$ cat config.mk
export PLATFORM = asap7
export DESIGN_NAME = mem_xfer_ctrl
export DESIGN_NICKNAME = d
export VERILOG_FILES = /design/src/rtl/mem_xfer_pkg.sv /design/src/rtl/mem_xfer_ctrl_pair_reg.sv /design/src/rtl/mem_xfer_ctrl.sv
export SDC_FILE = /design/constraint.sdc
export NUM_CORES = 1
export LEC_CHECK = 0
export ABC_AREA = 0
export BUFFER_PORTS_ARGS = -buffer_cell BUFx2_ASAP7_75t_R
export CORE_MARGIN = 1
export CORE_UTILIZATION = 25
export CORNER = WC
export CTS_BUF_LIST = BUFx4_ASAP7_75t_R
export DETAILED_ROUTE_END_ITERATION = 8
export PLACE_DENSITY = 0.46
export SYNTH_ARGS = -nofsm -noshare
export SYNTH_HDL_FRONTEND = slang
export SYNTH_HIERARCHICAL = 1
export SYNTH_MINIMUM_KEEP_SIZE = 0
export SYNTH_SLANG_ARGS = --single-unit
$ cat constraint.sdc
# times in ps, capacitances in fF
create_clock -name Clk -period 377 [get_ports Clk]
set_clock_uncertainty 5 [all_clocks]
set_input_delay 0 -clock Clk [delete_from_list [all_inputs] [get_ports Clk]]
set_output_delay 0 -clock Clk [all_outputs]
set_load 1 [all_outputs]
$ cat src/rtl/mem_xfer_pkg.sv
// ============================================================================
// Module  : mem_xfer_pkg
// Purpose : Shared state encoding and width defaults for the transfer sequencer.
// Rev     : 1.0  initial release
// ============================================================================
`default_nettype none

package mem_xfer_pkg;

    localparam int DATA_W_DEF    = 8;
    localparam int ADDR_W_DEF    = 3;
    localparam int SRC_DEPTH_DEF = 8;

    typedef enum logic [2:0] {
        IDLE = 3'd0,
        RD0  = 3'd1,
        LD0  = 3'd2,
        RD   = 3'd3,
        LD   = 3'd4,
        CMP  = 3'd5,
        DONE = 3'd6
    } xfer_state_e;

endpackage

`default_nettype wire

$ cat src/rtl/mem_xfer_ctrl_pair_reg.sv
// ============================================================================
// Module  : xfer_pair_reg
// Purpose : Older/newer word pair presented to the external comparator.
// Rev     : 1.0  initial release
// ============================================================================
`default_nettype none

module xfer_pair_reg #(
    parameter int DATA_W = 8
) (
    input  logic              Clk,
    input  logic              Reset_n,
    input  logic              load_i,
    input  logic              shift_i,
    input  logic [DATA_W-1:0] din_i,
    output logic [DATA_W-1:0] older_o,
    output logic [DATA_W-1:0] newer_o
);

    logic [DATA_W-1:0] older_q;
    logic [DATA_W-1:0] newer_q;

    always_ff @(posedge Clk or negedge Reset_n) begin
        if (!Reset_n) begin
            older_q <= '0;
            newer_q <= '0;
        end else if (shift_i) begin
            older_q <= newer_q;
            newer_q <= din_i;
        end else if (load_i) begin
            newer_q <= din_i;
        end
    end

    assign older_o = older_q;
    assign newer_o = newer_q;

endmodule

`default_nettype wire

$ cat src/rtl/mem_xfer_ctrl.sv
// ============================================================================
// Module  : mem_xfer_ctrl
// Purpose : Reads memory A pairwise, feeds the comparator, routes words to B/C.
//           Optional build macro: MEMXFER_ABSDIFF_EN (write |DOut2-DOut1|).
// Rev     : 1.0  initial release
// ============================================================================
`default_nettype none

module mem_xfer_ctrl
    import mem_xfer_pkg::*;
#(
    parameter int DATA_W    = DATA_W_DEF,
    parameter int SRC_DEPTH = SRC_DEPTH_DEF,
    parameter int ADDR_W    = ADDR_W_DEF
) (
    input  logic              Clk,
    input  logic              Reset_n,
    input  logic              Start,
    output logic              Busy,
    output logic              Done,
    output logic [ADDR_W-1:0] AddrA,
    output logic              ReadA,
    input  logic [DATA_W-1:0] DataA,
    output logic [DATA_W-1:0] DOut1,
    output logic [DATA_W-1:0] DOut2,
    input  logic              Sign,
    output logic [ADDR_W-1:0] AddrB,
    output logic              WeB,
    output logic [ADDR_W-1:0] AddrC,
    output logic              WeC,
    output logic [DATA_W-1:0] WData,
    output logic [ADDR_W-1:0] CountB,
    output logic [ADDR_W-1:0] CountC
);

    localparam logic [ADDR_W-1:0] LAST_IDX = ADDR_W'(SRC_DEPTH - 1);

    xfer_state_e       state_q, state_d;
    logic [ADDR_W-1:0] idx_q;
    logic [ADDR_W-1:0] cnt_b_q, cnt_c_q;
    logic [ADDR_W-1:0] addr_b_q, addr_c_q;
    logic              we_b_q, we_c_q;
    logic [DATA_W-1:0] wdata_q, wdata_d;

    always_ff @(posedge Clk or negedge Reset_n) begin
        if (!Reset_n) state_q <= IDLE;
        else          state_q <= state_d;
    end

    always_comb begin
        state_d = state_q;
        case (state_q)
            IDLE:    if (Start) state_d = RD0;
            RD0:     state_d = LD0;
            LD0:     state_d = RD;
            RD:      state_d = LD;
            LD:      state_d = CMP;
            CMP:     state_d = (idx_q == LAST_IDX) ? DONE : RD;
            DONE:    state_d = IDLE;
            default: state_d = IDLE;
        endcase
    end

    always_comb begin
        Busy  = (state_q != IDLE);
        Done  = (state_q == DONE);
        ReadA = (state_q == RD0) || (state_q == RD);
    end

    xfer_pair_reg #(.DATA_W(DATA_W)) u_pair (
        .Clk     (Clk),
        .Reset_n (Reset_n),
        .load_i  (state_q == LD0),
        .shift_i (state_q == LD),
        .din_i   (DataA),
        .older_o (DOut1),
        .newer_o (DOut2)
    );

    // Sign picks the subtraction direction so the difference never wraps.
    always_comb begin
`ifdef MEMXFER_ABSDIFF_EN
        wdata_d = Sign ? (DOut1 - DOut2) : (DOut2 - DOut1);
`else
        wdata_d = DOut2;
`endif
    end

    always_ff @(posedge Clk or negedge Reset_n) begin
        if (!Reset_n) begin
            idx_q    <= '0;
            cnt_b_q  <= '0;
            cnt_c_q  <= '0;
            addr_b_q <= '0;
            addr_c_q <= '0;
            we_b_q   <= 1'b0;
            we_c_q   <= 1'b0;
            wdata_q  <= '0;
        end else begin
            we_b_q <= 1'b0;
            we_c_q <= 1'b0;
            case (state_q)
                IDLE: begin
                    if (Start) begin
                        idx_q   <= '0;
                        cnt_b_q <= '0;
                        cnt_c_q <= '0;
                    end
                end
                LD0: idx_q <= ADDR_W'(1);
                CMP: begin
                    wdata_q <= wdata_d;
                    if (Sign) begin
                        we_c_q   <= 1'b1;
                        addr_c_q <= cnt_c_q;
                        cnt_c_q  <= cnt_c_q + 1'b1;
                    end else begin
                        we_b_q   <= 1'b1;
                        addr_b_q <= cnt_b_q;
                        cnt_b_q  <= cnt_b_q + 1'b1;
                    end
                    if (idx_q != LAST_IDX) idx_q <= idx_q + 1'b1;
                end
                default: ;
            endcase
        end
    end

    // idx_q is the read index: 0 in RD0, i in RD, and holds afterwards.
    assign AddrA  = idx_q;
    assign AddrB  = addr_b_q;
    assign AddrC  = addr_c_q;
    assign WeB    = we_b_q;
    assign WeC    = we_c_q;
    assign WData  = wdata_q;
    assign CountB = cnt_b_q;
    assign CountC = cnt_c_q;

endmodule

`default_nettype wire

==> impl_summary.txt, run 1 <==
----------------------------------------------------
[Outcome]
  Status ... completed

[Setup path]
  Worst setup path end ... CountB[2]$_DFFE_PN0P_
  Cells along the critical path ... BUFx3, NOR2x2, BUFx3, NAND2x2, OR5x1, OAI21x1
  Worst Path Arrival ... 412 ps
  FF-to-FF Start ... state_q[2]$_DFFE_PN0P_
  Slack of the worst reg-to-reg path ... 14 ps
  Largest fanout on the critical path ... 10
  Required time of the worst setup path ... 425 ps
  Highest-delay cell along the critical path ... DFFASRHQNx1_ASAP7_75t_R
  Worst flop-to-flop path endpoint ... CountB[2]$_DFFE_PN0P_
  Critical path endpoint category ... register
  First element of the critical path ... state_q[2]$_DFFE_PN0P_
  Cell occurring most often along the worst timing path ... BUFx3_ASAP7_75t_R
  Critical Path Max Stage Delay ... about 110 ps
  Length in cells of the worst reg-to-reg path ... 6
  Kind of critical path ... register to register
  Critical path launch point type ... register

[Global route]
  Number of global-route vias before repair ... between 2000 and 2500
  Remaining global-route overflow ... 0
  Pin count of the biggest net entering global routing ... 27
  Wire length of the first global-routing pass ... between 1000 and 1500 µm
  Total global routing track utilization ... 0.0488

[Clock tree]
  CTS H-tree depth ... 2
  TritonCTS clock tree ... done
  Clock buffer depth ... 2
  Clk sink count ... 44
  Clock root buffer master ... BUFx4_ASAP7_75t_R
  Clock Latency Late Sink ... 83 ps
  Clock slew at reported path FFs ... 40 ps
  Clock buffer count from CTS ... 5

[Pwr]
  Power density over cell area ... 11700 nW/µm²
  Largest voltage drop on the vdd net ... 0.00409 V
  Power after layout ... 0.000481 W
  P_leak ... 396 nW

[Logic synthesis]
  Synthesized-area fraction occupied by adder cells ... 0
  Top-area cell type share of the netlist area ... 0.540
  Post-synth design cell area ... 30.9 µm²
  Number of different library cells in the post-synthesis netlist ... 30
  Largest family of logic cells by synthesized area ... compound AO/OA/AOI/OAI gates
  Post-Synthesis Cells ... 211
  Syn_area_per_cell ... approximately 0.15 µm²
  Async set-reset flop share out of synthesis ... 1.00
  Cell types with the largest area share after synthesis ... DFFASRHQNx1_ASAP7_75t_R 54%, OA21x2_ASAP7_75t_R 7.6%, INVx1_ASAP7_75t_R 6.7%
  Primary flip-flop cell chosen by synthesis mapping ... DFFASRHQNx1_ASAP7_75t_R
  Complex-gate fraction of the synthesized area ... 0.181
  Library cell occupying the most area in the post-synthesis netlist ... DFFASRHQNx1_ASAP7_75t_R
  Simple-Gate Fraction of Synth Area ... 0.162
  Flop and latch count out of synthesis ... 44
  Xor/xnor share of the synthesized area ... 0
  YS warnings ... 33
  Share of the yosys chip area belonging to registers ... 0.540

[Detailed routing]
  Antenna Nets Post-Route ... 0
  Router iterations before antenna repair ... 4
  Routed length per placed instance ... 1.57 µm
  Initial DRC count ... 36
  Detailed-route wire length ... 660 µm
  DR DRC count ... 0
  Detail-routed via count per cell ... around 5.4
  Count of vias placed by the detailed router ... 2275

[Timing]
  Final setup violation count ... 0
  Upper clock frequency limit ... 2750 MHz
  Final worst-path cycle share ... 0.964
  Period minus WS final ... roughly 360 ps
  Unrepaired setup endpoints after global routing ... no
  Endpoints failing hold ... 0
  Hold slack final ... 3.52 ps
  Max-slew violation total from the final report ... 0
  Tightest slew margin relative to the limit ... 0.445
  Transition time at the pin with the least slew margin ... 178 ps

[Layout]
  Layout overhead on the synthesized area ... 33.4%
  Layout Nets ... 351
  Fraction of layout instances using a drive strength above 1 ... 0.424
  Diode insertion count for antenna repair ... 0

[Run]
  Max Cap Viol ... 0

[Placed design]
  Half-perimeter wire length of the detailed placement result ... 494 µm
  Port Buffers ... 55
  Global placer's final weighted congestion ... 0.497

[Worst hold path]
  Worst hold-check path type ... primary input to asynchronous set/reset pin

[Floorplanning]
  Io pins ... 56
  Floorplan Core Area ... between 100 and 150 µm²
  Die height ... 13.1 µm
  Starting Density ... 0.258
  Placement row count ... 40
  Full die area ... 172 µm²
  Die X ... approximately 13 µm

----------------------------------------------------
per-stage QoR:
step / setup slack (ps) / cell area (µm²) / TNS, ps / instances / util
6_report: 13.5 / 41.2 / 0 / 420 / 0.345
3_3_place_gp: -4.08 / 38.5 / -15.8 / 386 / 0.322
3_5_place_dp: -14.1 / 38.5 / -79.9 / 386 / 0.322
2_1_floorplan: 14.9 / 32.7 / 0 / 253 / -
4_1_cts: 2.40 / 41.2 / 0 / 420 / 0.344
5_1_grt: 1.09 / 41.2 / 0 / 420 / 0.345
cell usage after synthesis, types with 2 or more instances:
cell / count
DFFASRHQNx1_ASAP7_75t_R: 44
AND3x1_ASAP7_75t_R: 17
BUFx6f_ASAP7_75t_R: 4
AOI21x1_ASAP7_75t_R: 2
BUFx2_ASAP7_75t_R: 2
INVx1_ASAP7_75t_R: 47
BUFx3_ASAP7_75t_R: 3
AO21x1_ASAP7_75t_R: 16
AND4x1_ASAP7_75t_R: 2
NOR2x1_ASAP7_75t_R: 7
NAND2x1_ASAP7_75t_R: 13
AO221x2_ASAP7_75t_R: 2
TIEHIx1_ASAP7_75t_R: 2
OR3x1_ASAP7_75t_R: 2
AND2x2_ASAP7_75t_R: 5
OA22x2_ASAP7_75t_R: 2
OA21x2_ASAP7_75t_R: 23
AO21x2_ASAP7_75t_R: 4
NAND2x2_ASAP7_75t_R: 3
area by class of cell:
cell class,count,area [µm²]
clock buffer,5,0.510
multi-input combinational,106,10.7
fill,616,78.4
tie,44,1.92
inverter,49,2.25
sequential,44,16.7
clock inverter,3,0.190
tap,80,2.33
timing repair buffer,89,6.63
flip-flops by register name (all words and copies together), names as in the netlist:
signal	flops
state_q	3
u_pair/older_o	8
AddrB	3
AddrC	3
u_pair/newer_o	8
WeC	1
CountB	3
WeB	1
CountC	3
WData	8
AddrA	3
worst max-delay path, delay by kind of cell, from the launching register on:
family,cells,cell delay (ps)
and+or+nand+nor,3,120
buffers and inverters,2,87
DFF,1,106
AOI/OAI and AO/OA,1,15
timing repair:
action / CTS / global route
hold buffers: 24 / 0
setup buffers: 2 / 0
endpoints found under the setup margin: 8 / 8
gates resized for setup: 1 / 1
hold endpoints to repair: 45 / 0
cell families (layout without fill, tap and decap cells):
group           count (synthesis)  after routing
flops                          44             44
compound gates                 53             53
simple gates                   53             53
other cells                     2             44
buf+inv                        59            146
metal layers:
layer	wire, µm	vias to the layer above	GRT usage
M1	-	873	-
M2	275	1270	0.107
M3	308	93	0.0924
M4	37	39	0.0163
M5	39	0	0.0247
M6	0	0	0
M7	0	-	0
where the power goes:
part | total, W | internal, W | switching (W)
clock network | 0.0000561 | 0.0000208 | 0.0000353
registers | 0.000190 | 0.000165 | 0.0000248
logic | 0.000235 | 0.000121 | 0.000114
total | 0.000481 | 0.000307 | 0.000174
cell usage in the layout, fill, tap and decap left out, types with 2 or more instances in the layout:
| cell | synthesis | layout |
|---|---|---|
| BUFx2_ASAP7_75t_R | 2 | 85 |
| INVx1_ASAP7_75t_R | 47 | 47 |
| DFFASRHQNx1_ASAP7_75t_R | 44 | 44 |
| TIEHIx1_ASAP7_75t_R | 2 | 44 |
| OA21x2_ASAP7_75t_R | 23 | 23 |
| AND3x1_ASAP7_75t_R | 17 | 16 |
| AO21x1_ASAP7_75t_R | 16 | 16 |
| NAND2x1_ASAP7_75t_R | 13 | 13 |
| NOR2x1_ASAP7_75t_R | 7 | 6 |
| AND2x2_ASAP7_75t_R | 5 | 5 |
| BUFx4_ASAP7_75t_R | 0 | 5 |
| AO21x2_ASAP7_75t_R | 4 | 4 |
| NAND2x2_ASAP7_75t_R | 3 | 3 |
| NOR2x2_ASAP7_75t_R | 1 | 2 |
| OR3x1_ASAP7_75t_R | 2 | 2 |
| OA22x2_ASAP7_75t_R | 2 | 2 |
| AOI21x1_ASAP7_75t_R | 2 | 2 |
| AND4x1_ASAP7_75t_R | 2 | 2 |
| AO221x2_ASAP7_75t_R | 2 | 2 |
| INVx2_ASAP7_75t_R | 0 | 2 |
| BUFx3_ASAP7_75t_R | 3 | 2 |
worst min path at each step:
stage          startpoint                    to  slack (ps)  depth (start not counted)
6_report          Reset_n  AddrA[2]$_DFFE_PN0P_           4                          5
2_1_floorplan     Reset_n  AddrA[0]$_DFFE_PN0P_         -33                          0
3_3_place_gp      Reset_n  AddrC[1]$_DFFE_PN0P_          41                          1
3_5_place_dp      Reset_n  AddrC[1]$_DFFE_PN0P_          43                          1
4_1_cts           Reset_n  AddrA[2]$_DFFE_PN0P_           2                          5
5_1_grt           Reset_n  AddrA[2]$_DFFE_PN0P_           3                          5
(Power assumes the default switching activity.)
==> run 2: changes to the inputs <==
==> constraint.sdc (replaced) <==
# times in ps, capacitances in fF
create_clock -name Clk -period 377 [get_ports Clk]
set_clock_uncertainty 5 [all_clocks]
set_input_delay 37.7 -clock Clk [delete_from_list [all_inputs] [get_ports Clk]]
set_output_delay 37.7 -clock Clk [all_outputs]
set_load 1 [all_outputs]
==> run 2 against run 1 <==
Compared with the run above: via count fell by 4.0%; non-clock buffer count fell by 11; total power grew 0.23%; cell count shrank 2.6%; critical path type unchanged; highest routed layer unchanged; clock-buffer cell count is the same; utilization fell by 0.59 points; maximum frequency down 0.36%; largest cell class unchanged.
==> impl_summary.txt, run 2 (synthesized netlist as in run 1, its figures left out) <==
----------------------------------------------------
[Worst hold path]
  Worst hold-check path type ... primary input to asynchronous set/reset pin

[Timing]
  Endpoints failing hold ... 0 (unchanged)
  Tightest slew margin relative to the limit ... 0.589 (+0.144)
  Period minus WS final ... 365 ps (+1.31 ps)
  Final worst-path cycle share ... 0.968 (+0.00348)
  Final setup violation count ... 0 (unchanged)
  Transition time at the pin with the least slew margin ... 131 ps (-46.2 ps)
  TNS Setup ... 0 ps (unchanged)
  Upper clock frequency limit ... 2740 MHz (-0.36%)
  Unrepaired setup endpoints after global routing ... no
  Max-slew violation total from the final report ... 0 (unchanged)

[Layout]
  Most common cell after layout, fill and taps aside ... BUFx2_ASAP7_75t_R
  Layout overhead on the synthesized area ... 31.2%
  Layout Nets ... 340 (-3.1%)
  Commonest non-fill, non-tap cells in the layout ... 71 x BUFx2_ASAP7_75t_R, 47 x INVx1_ASAP7_75t_R, 44 x DFFASRHQNx1_ASAP7_75t_R, 44 x TIEHIx1_ASAP7_75t_R, 23 x OA21x2_ASAP7_75t_R
  Diode insertion count for antenna repair ... 0 (unchanged)
  Post-route cell area ... 40.5 µm² (-1.7%)
  Fraction of layout instances using a drive strength above 1 ... 0.401 (-0.0223)

[Global route]
  Remaining global-route overflow ... 0 (unchanged)
  Pin count of the biggest net entering global routing ... 32 (+19%)
  GRT Max-Usage Layer ... M2
  Total global routing track utilization ... 0.0476 (-0.00123)
  M2 Track Usage GR ... 0.106 (-0.00127)
  Number of global-route vias before repair ... 2094 (-5.7%)
  Wire length of the first global-routing pass ... 1060 µm (-2.6%)
  GR Layer Usage M3 ... 0.0891 (-0.00328)
  GRT M4 Usage ... 0.0147 (-0.00158)

[Setup path]
  Highest-delay cell along the critical path ... DFFASRHQNx1_ASAP7_75t_R
  Required time of the worst setup path ... 427 ps (about the same)
  Critical path launch point type ... register
  Cells along the critical path ... BUFx3, NOR2x2, AND2x4, NAND2x2, INVx4, AND3x1, AO211x2
  Kind of critical path ... register to register
  Worst Path Arrival ... 415 ps (+3 ps)
  Critical Path Max Stage Delay ... 111 ps (+5 ps)
  Critical path endpoint category ... register
  Largest fanout on the critical path ... 7 (-3)

[Placed design]
  Placed Area ... 38.5 µm² (about the same)
  Port Buffers ... 55 (unchanged)
  Global placer's final weighted congestion ... 0.497 (-0.12%)
  Half-perimeter wire length of the detailed placement result ... 488 µm (-1.2%)

[Floorplanning]
  Floorplan Core Area ... 120 µm² (unchanged)
  Io pins ... 56 (unchanged)
  Die X ... 13.1 µm (unchanged)
  Die height ... 13.1 µm (unchanged)
  Full die area ... 172 µm² (unchanged)
  Placement row count ... 40 (unchanged)
  Starting Density ... 0.258 (unchanged)

[Outcome]
  Status ... completed

[Pwr]
  Largest voltage drop on the vdd net ... 0.00393 V (-3.8%)
  Power density over cell area ... 11900 nW/µm² (+2.0%)
  P_leak ... 392 nW (-0.96%)

[Clock tree]
  Clk sink count ... 44 (unchanged)
  Clock root buffer master ... BUFx4_ASAP7_75t_R
  CTS H-tree depth ... 2 (unchanged)
  TritonCTS clock tree ... done
  Clock slew at reported path FFs ... 37 ps (-3 ps)
  Clock buffer depth ... 2 (unchanged)
  Clock buffer count from CTS ... 5 (unchanged)
  Clock Latency Late Sink ... 82 ps (about the same)

[Detailed routing]
  DR DRC count ... 0 (unchanged)
  Detail-routed via count per cell ... 5.34 (-1.4%)
  Initial DRC count ... 47 (+31%)
  Antenna Nets Post-Route ... 0 (unchanged)
  Count of vias placed by the detailed router ... 2185 (-4.0%)
  Detailed-route wire length ... 650 µm (-1.5%)
  Router iterations before antenna repair ... 4 (unchanged)
  Routed length per placed instance ... 1.59 µm (+1.1%)

[Run]
  Max Cap Viol ... 0 (unchanged)

----------------------------------------------------
## run 2: cell count changes in the layout (fill, tap and decap cells not counted), sizes merged
cell	before	now
BUF	94	83
## run 2: path summary, 6_finish.rpt
path	start	end	slack, ps	cells past startpoint
max	state_q[2]$_DFFE_PN0P_	CountB[1]$_DFFE_PN0P_	12	7
min	Reset_n	CountC[1]$_DFFE_PN0P_	2	3
max reg2reg	state_q[2]$_DFFE_PN0P_	CountB[1]$_DFFE_PN0P_	12	7
min reg2reg	AddrC[0]$_DFFE_PN0P_	AddrC[0]$_DFFE_PN0P_	79	1
max in group asynchronous	Reset_n	u_pair/newer_o[6]$_DFFE_PN0P_	324	3
min in group Clk	Sign	CountB[2]$_DFFE_PN0P_	19	4
## run 2: layout make-up
class / instances / area, µm²
Clock buffer: 5 / 0.510
Clock inverter: 3 / 0.175
Fill cell: 591 / 79.1
Inverter: 49 / 2.25
Multi-Input combinational cell: 106 / 10.7
Sequential cell: 44 / 16.7
Tap cell: 80 / 2.33
Tie cell: 44 / 1.92
Timing Repair Buffer: 78 / 5.96
## run 2: power by group
part,internal (W),switching (W),total (W)
Sequential,0.000165,0.0000234,0.000189
Clock,0.0000205,0.0000342,0.0000547
Combinational,0.000123,0.000116,0.000239
Total,0.000308,0.000174,0.000482
## run 2: what timing repair did
action,4_1_cts,5_1_grt
hold endpoints to repair,24,0
setup endpoints to repair,10,9
pin swaps,0,1
gates resized for setup,1,4
setup buffers,3,1
hold buffers,11,0
## run 2: critical path: cells and delay by family, from the launching register on
kind / cells / cell delay [ps]
buffers and inverters: 2 / 61
AOI/OAI and AO/OA: 1 / 36
DFF: 1 / 111
and+or+nand+nor: 4 / 122
## run 2: through the flow
step,power [W],hold slack [ps],utilization,std cells,worst slack (ps)
2_1_floorplan,0.000360,4.45,-,253,14.9
3_5_place_dp,0.000426,52.4,0.322,386,-9.84
6_report,0.000482,1.53,0.339,409,12.2
3_3_place_gp,0.000425,51.6,0.322,386,-4.39
5_1_grt,0.000508,5.21,0.339,409,0.949
4_1_cts,0.000487,4.46,0.337,408,8.79
## run 2: routing by layer
metal | wire length, µm | part of all wire
M2 | 274 | 0.42
M3 | 298 | 0.46
M4 | 36 | 0.055
M5 | 41 | 0.063
M6 | 0 | 0
M7 | 0 | 0
==> run 3: changes to the inputs <==
- SETUP_SLACK_MARGIN: not set -> 15.0
==> run 3 against run 2 <==
Compared with the run above: combinational power rose by 4%; maximum frequency about the same; non-clock buffer count grew 9; sequential power is essentially flat; worst setup slack improved by 0.10 ps; critical path depth is 2 lower; via count is 2.2% higher; utilization increased by 0.67 points; first-iteration DRC count fell by 6.4%; highest routed layer unchanged.
==> impl_summary.txt, run 3 (synthesized netlist as in run 1, its figures left out) <==
----------------------------------------------------
[Setup path]
  Critical path endpoint category ... register
  Highest-delay cell along the critical path ... DFFASRHQNx1_ASAP7_75t_R
  FF-to-FF Start ... state_q[1]$_DFFE_PN0P_
  First element of the critical path ... state_q[1]$_DFFE_PN0P_
  Kind of critical path ... register to register
  Critical Path Max Stage Delay ... 107 ps (-5 ps)
  Critical path launch point type ... register
  Length in cells of the worst reg-to-reg path ... 5 (-2)
  Cell occurring most often along the worst timing path ... BUFx6f_ASAP7_75t_R
  Worst Path Arrival ... 415 ps (about the same)
  Worst flop-to-flop path endpoint ... u_pair/newer_o[4]$_DFFE_PN0P_
  Cells along the critical path ... BUFx6f, AND3x1, BUFx6f, OA21x2, AO21x2
  Slack of the worst reg-to-reg path ... 12 ps (about the same)
  Largest fanout on the critical path ... 24 (+17)
  Worst setup path end ... u_pair/newer_o[4]$_DFFE_PN0P_
  Required time of the worst setup path ... 427 ps (about the same)

[Pwr]
  P_leak ... 413 nW (+5.2%)
  Power density over cell area ... 11900 nW/µm² (-0.14%)
  Largest voltage drop on the vdd net ... 0.00462 V (+18%)

[Layout]
  Total area of multi-input combinational cells ... 10.7 µm² (+0.55%)
  Final standard cell utilization of the core ... 0.345 (+0.00671)
  Layout Nets ... 350 (+2.9%)
  Commonest non-fill, non-tap cells in the layout ... 78 x BUFx2_ASAP7_75t_R, 46 x INVx1_ASAP7_75t_R, 44 x DFFASRHQNx1_ASAP7_75t_R, 44 x TIEHIx1_ASAP7_75t_R, 23 x OA21x2_ASAP7_75t_R
  Layout overhead on the synthesized area ... 33.8%
  Diode insertion count for antenna repair ... 0 (unchanged)
  Fraction of layout instances using a drive strength above 1 ... 0.421 (+0.0201)
  Number of inserted filler cells in the final layout ... 642 (+8.6%)
  Most common cell after layout, fill and taps aside ... BUFx2_ASAP7_75t_R
  Number of non-filler instances in the completed layout ... 417 (+2.0%)
  Area used by sequential logic in the layout ... 16.7 µm² (unchanged)
  Post-route cell area ... 41.3 µm² (+2.0%)

[Floorplanning]
  Floorplan Core Area ... 120 µm² (unchanged)
  Full die area ... 172 µm² (unchanged)
  Die X ... 13.1 µm (unchanged)
  Io pins ... 56 (unchanged)
  Starting Density ... 0.258 (unchanged)
  Die height ... 13.1 µm (unchanged)
  Placement row count ... 40 (unchanged)

[Placed design]
  Placed Area ... 38.7 µm² (+0.57%)
  Half-perimeter wire length of the detailed placement result ... 491 µm (+0.49%)
  Placed insts ... 388 (+0.52%)
  Global placer's final weighted congestion ... 0.499 (+0.58%)
  Port Buffers ... 55 (unchanged)

[Global route]
  Total global routing track utilization ... 0.0476 (about the same)
  Wire length of the first global-routing pass ... 1040 µm (-2.0%)
  Number of global-route vias before repair ... 2093 (-0.048%)
  Remaining global-route overflow ... 0 (unchanged)
  Pin count of the biggest net entering global routing ... 33 (+3.1%)

[Timing]
  Endpoints failing hold ... 0 (unchanged)
  Tightest slew margin relative to the limit ... 0.589 (about the same)
  Max-slew violation total from the final report ... 0 (unchanged)
  Period minus WS final ... 365 ps (-0.105 ps)
  Hold slack final ... 17.5 ps (+15.9 ps)
  Final worst-path cycle share ... 0.967 (about the same)
  Final setup violation count ... 0 (unchanged)
  Upper clock frequency limit ... 2740 MHz (about the same)
  Unrepaired setup endpoints after global routing ... yes
  Transition time at the pin with the least slew margin ... 131 ps (+0.0494 ps)

[Run]
  Max Cap Viol ... 0 (unchanged)

[Clock tree]
  Clock root buffer master ... BUFx4_ASAP7_75t_R
  Clock slew at reported path FFs ... 37 ps (about the same)
  Clock Latency Late Sink ... 82 ps (about the same)
  Clock buffer depth ... 2 (unchanged)
  TritonCTS clock tree ... done
  Clock buffer count from CTS ... 5 (unchanged)
  Clk sink count ... 44 (unchanged)
  CTS H-tree depth ... 2 (unchanged)

[Detailed routing]
  Detail-routed via count per cell ... 5.35 (+0.24%)
  Router iterations before antenna repair ... 3 (-1)
  Routed length per placed instance ... 1.56 µm (-1.9%)
  Initial DRC count ... 44 (-6.4%)
  Antenna Nets Post-Route ... 0 (unchanged)
  Count of vias placed by the detailed router ... 2233 (+2.2%)
  Detailed-route wire length ... 650 µm (unchanged)
  DR DRC count ... 0 (unchanged)

[Outcome]
  Status ... completed

[Worst hold path]
  Worst hold-check path type ... primary input to register

----------------------------------------------------
[run 3: layout make-up]
type	instances	area share
inverter	49	0.0547
sequential	44	0.404
clock inverter	1	0.00177
timing repair inverter	1	0.00141
tie	44	0.0466
clock buffer	5	0.0124
multi-input combinational	106	0.260
tap	80	0.0565
timing repair buffer	87	0.163
[run 3: per-layer routing]
layer | vias up | track usage | wire [µm]
M1 | 869 | - | -
M2 | 1229 | 0.103 | 265
M3 | 99 | 0.0912 | 304
M4 | 36 | 0.0179 | 45
M5 | 0 | 0.0226 | 35
M6 | 0 | 0 | 0
M7 | - | 0 | 0
[run 3: worst max-delay path, delay by kind of cell (launching register included)]
kind,cells,cell delay (ps)
simple gates,1,57
buf+inv,2,98
compound gates,2,66
flops,1,107
[run 3: where the power goes]
part	total, W	switching (W)	internal (W)	leakage, nW
sequential	0.000189	0.0000236	0.000165	99.0
combinational	0.000249	0.000119	0.000130	304
clock	0.0000531	0.0000333	0.0000198	9.31
[run 3: what timing repair did]
| item | in CTS | in global routing |
|---|---|---|
| hold buffers | 12 | 0 |
| endpoints found under the setup margin | 13 | 16 |
| setup buffers | 5 | 5 |
| resized for setup | 5 | 3 |
| cloned | 0 | 1 |
| hold endpoints to repair | 23 | 0 |
| pin swaps | 0 | 2 |
[run 3: metrics by stage]
step	total power [W]	TNS [ps]	setup slack, ps
after global placement	0.000430	0	2.15
after detailed placement	0.000431	-9.08	-1.77
final	0.000491	0	12.3
after floorplan	0.000361	0	15.9
after global routing	0.000515	0	0.0255
after CTS	0.000493	0	12.0
[run 3: worst min path at each step]
stage,from,to,cells after the start
floorplan,Reset_n,AddrA[0]$_DFFE_PN0P_,0
global placement,Reset_n,AddrC[1]$_DFFE_PN0P_,1
detailed placement,Reset_n,AddrC[1]$_DFFE_PN0P_,1
CTS,Sign,AddrC[0]$_DFFE_PN0P_,4
global route,Sign,CountB[2]$_DFFE_PN0P_,4
finish,Sign,CountB[2]$_DFFE_PN0P_,4
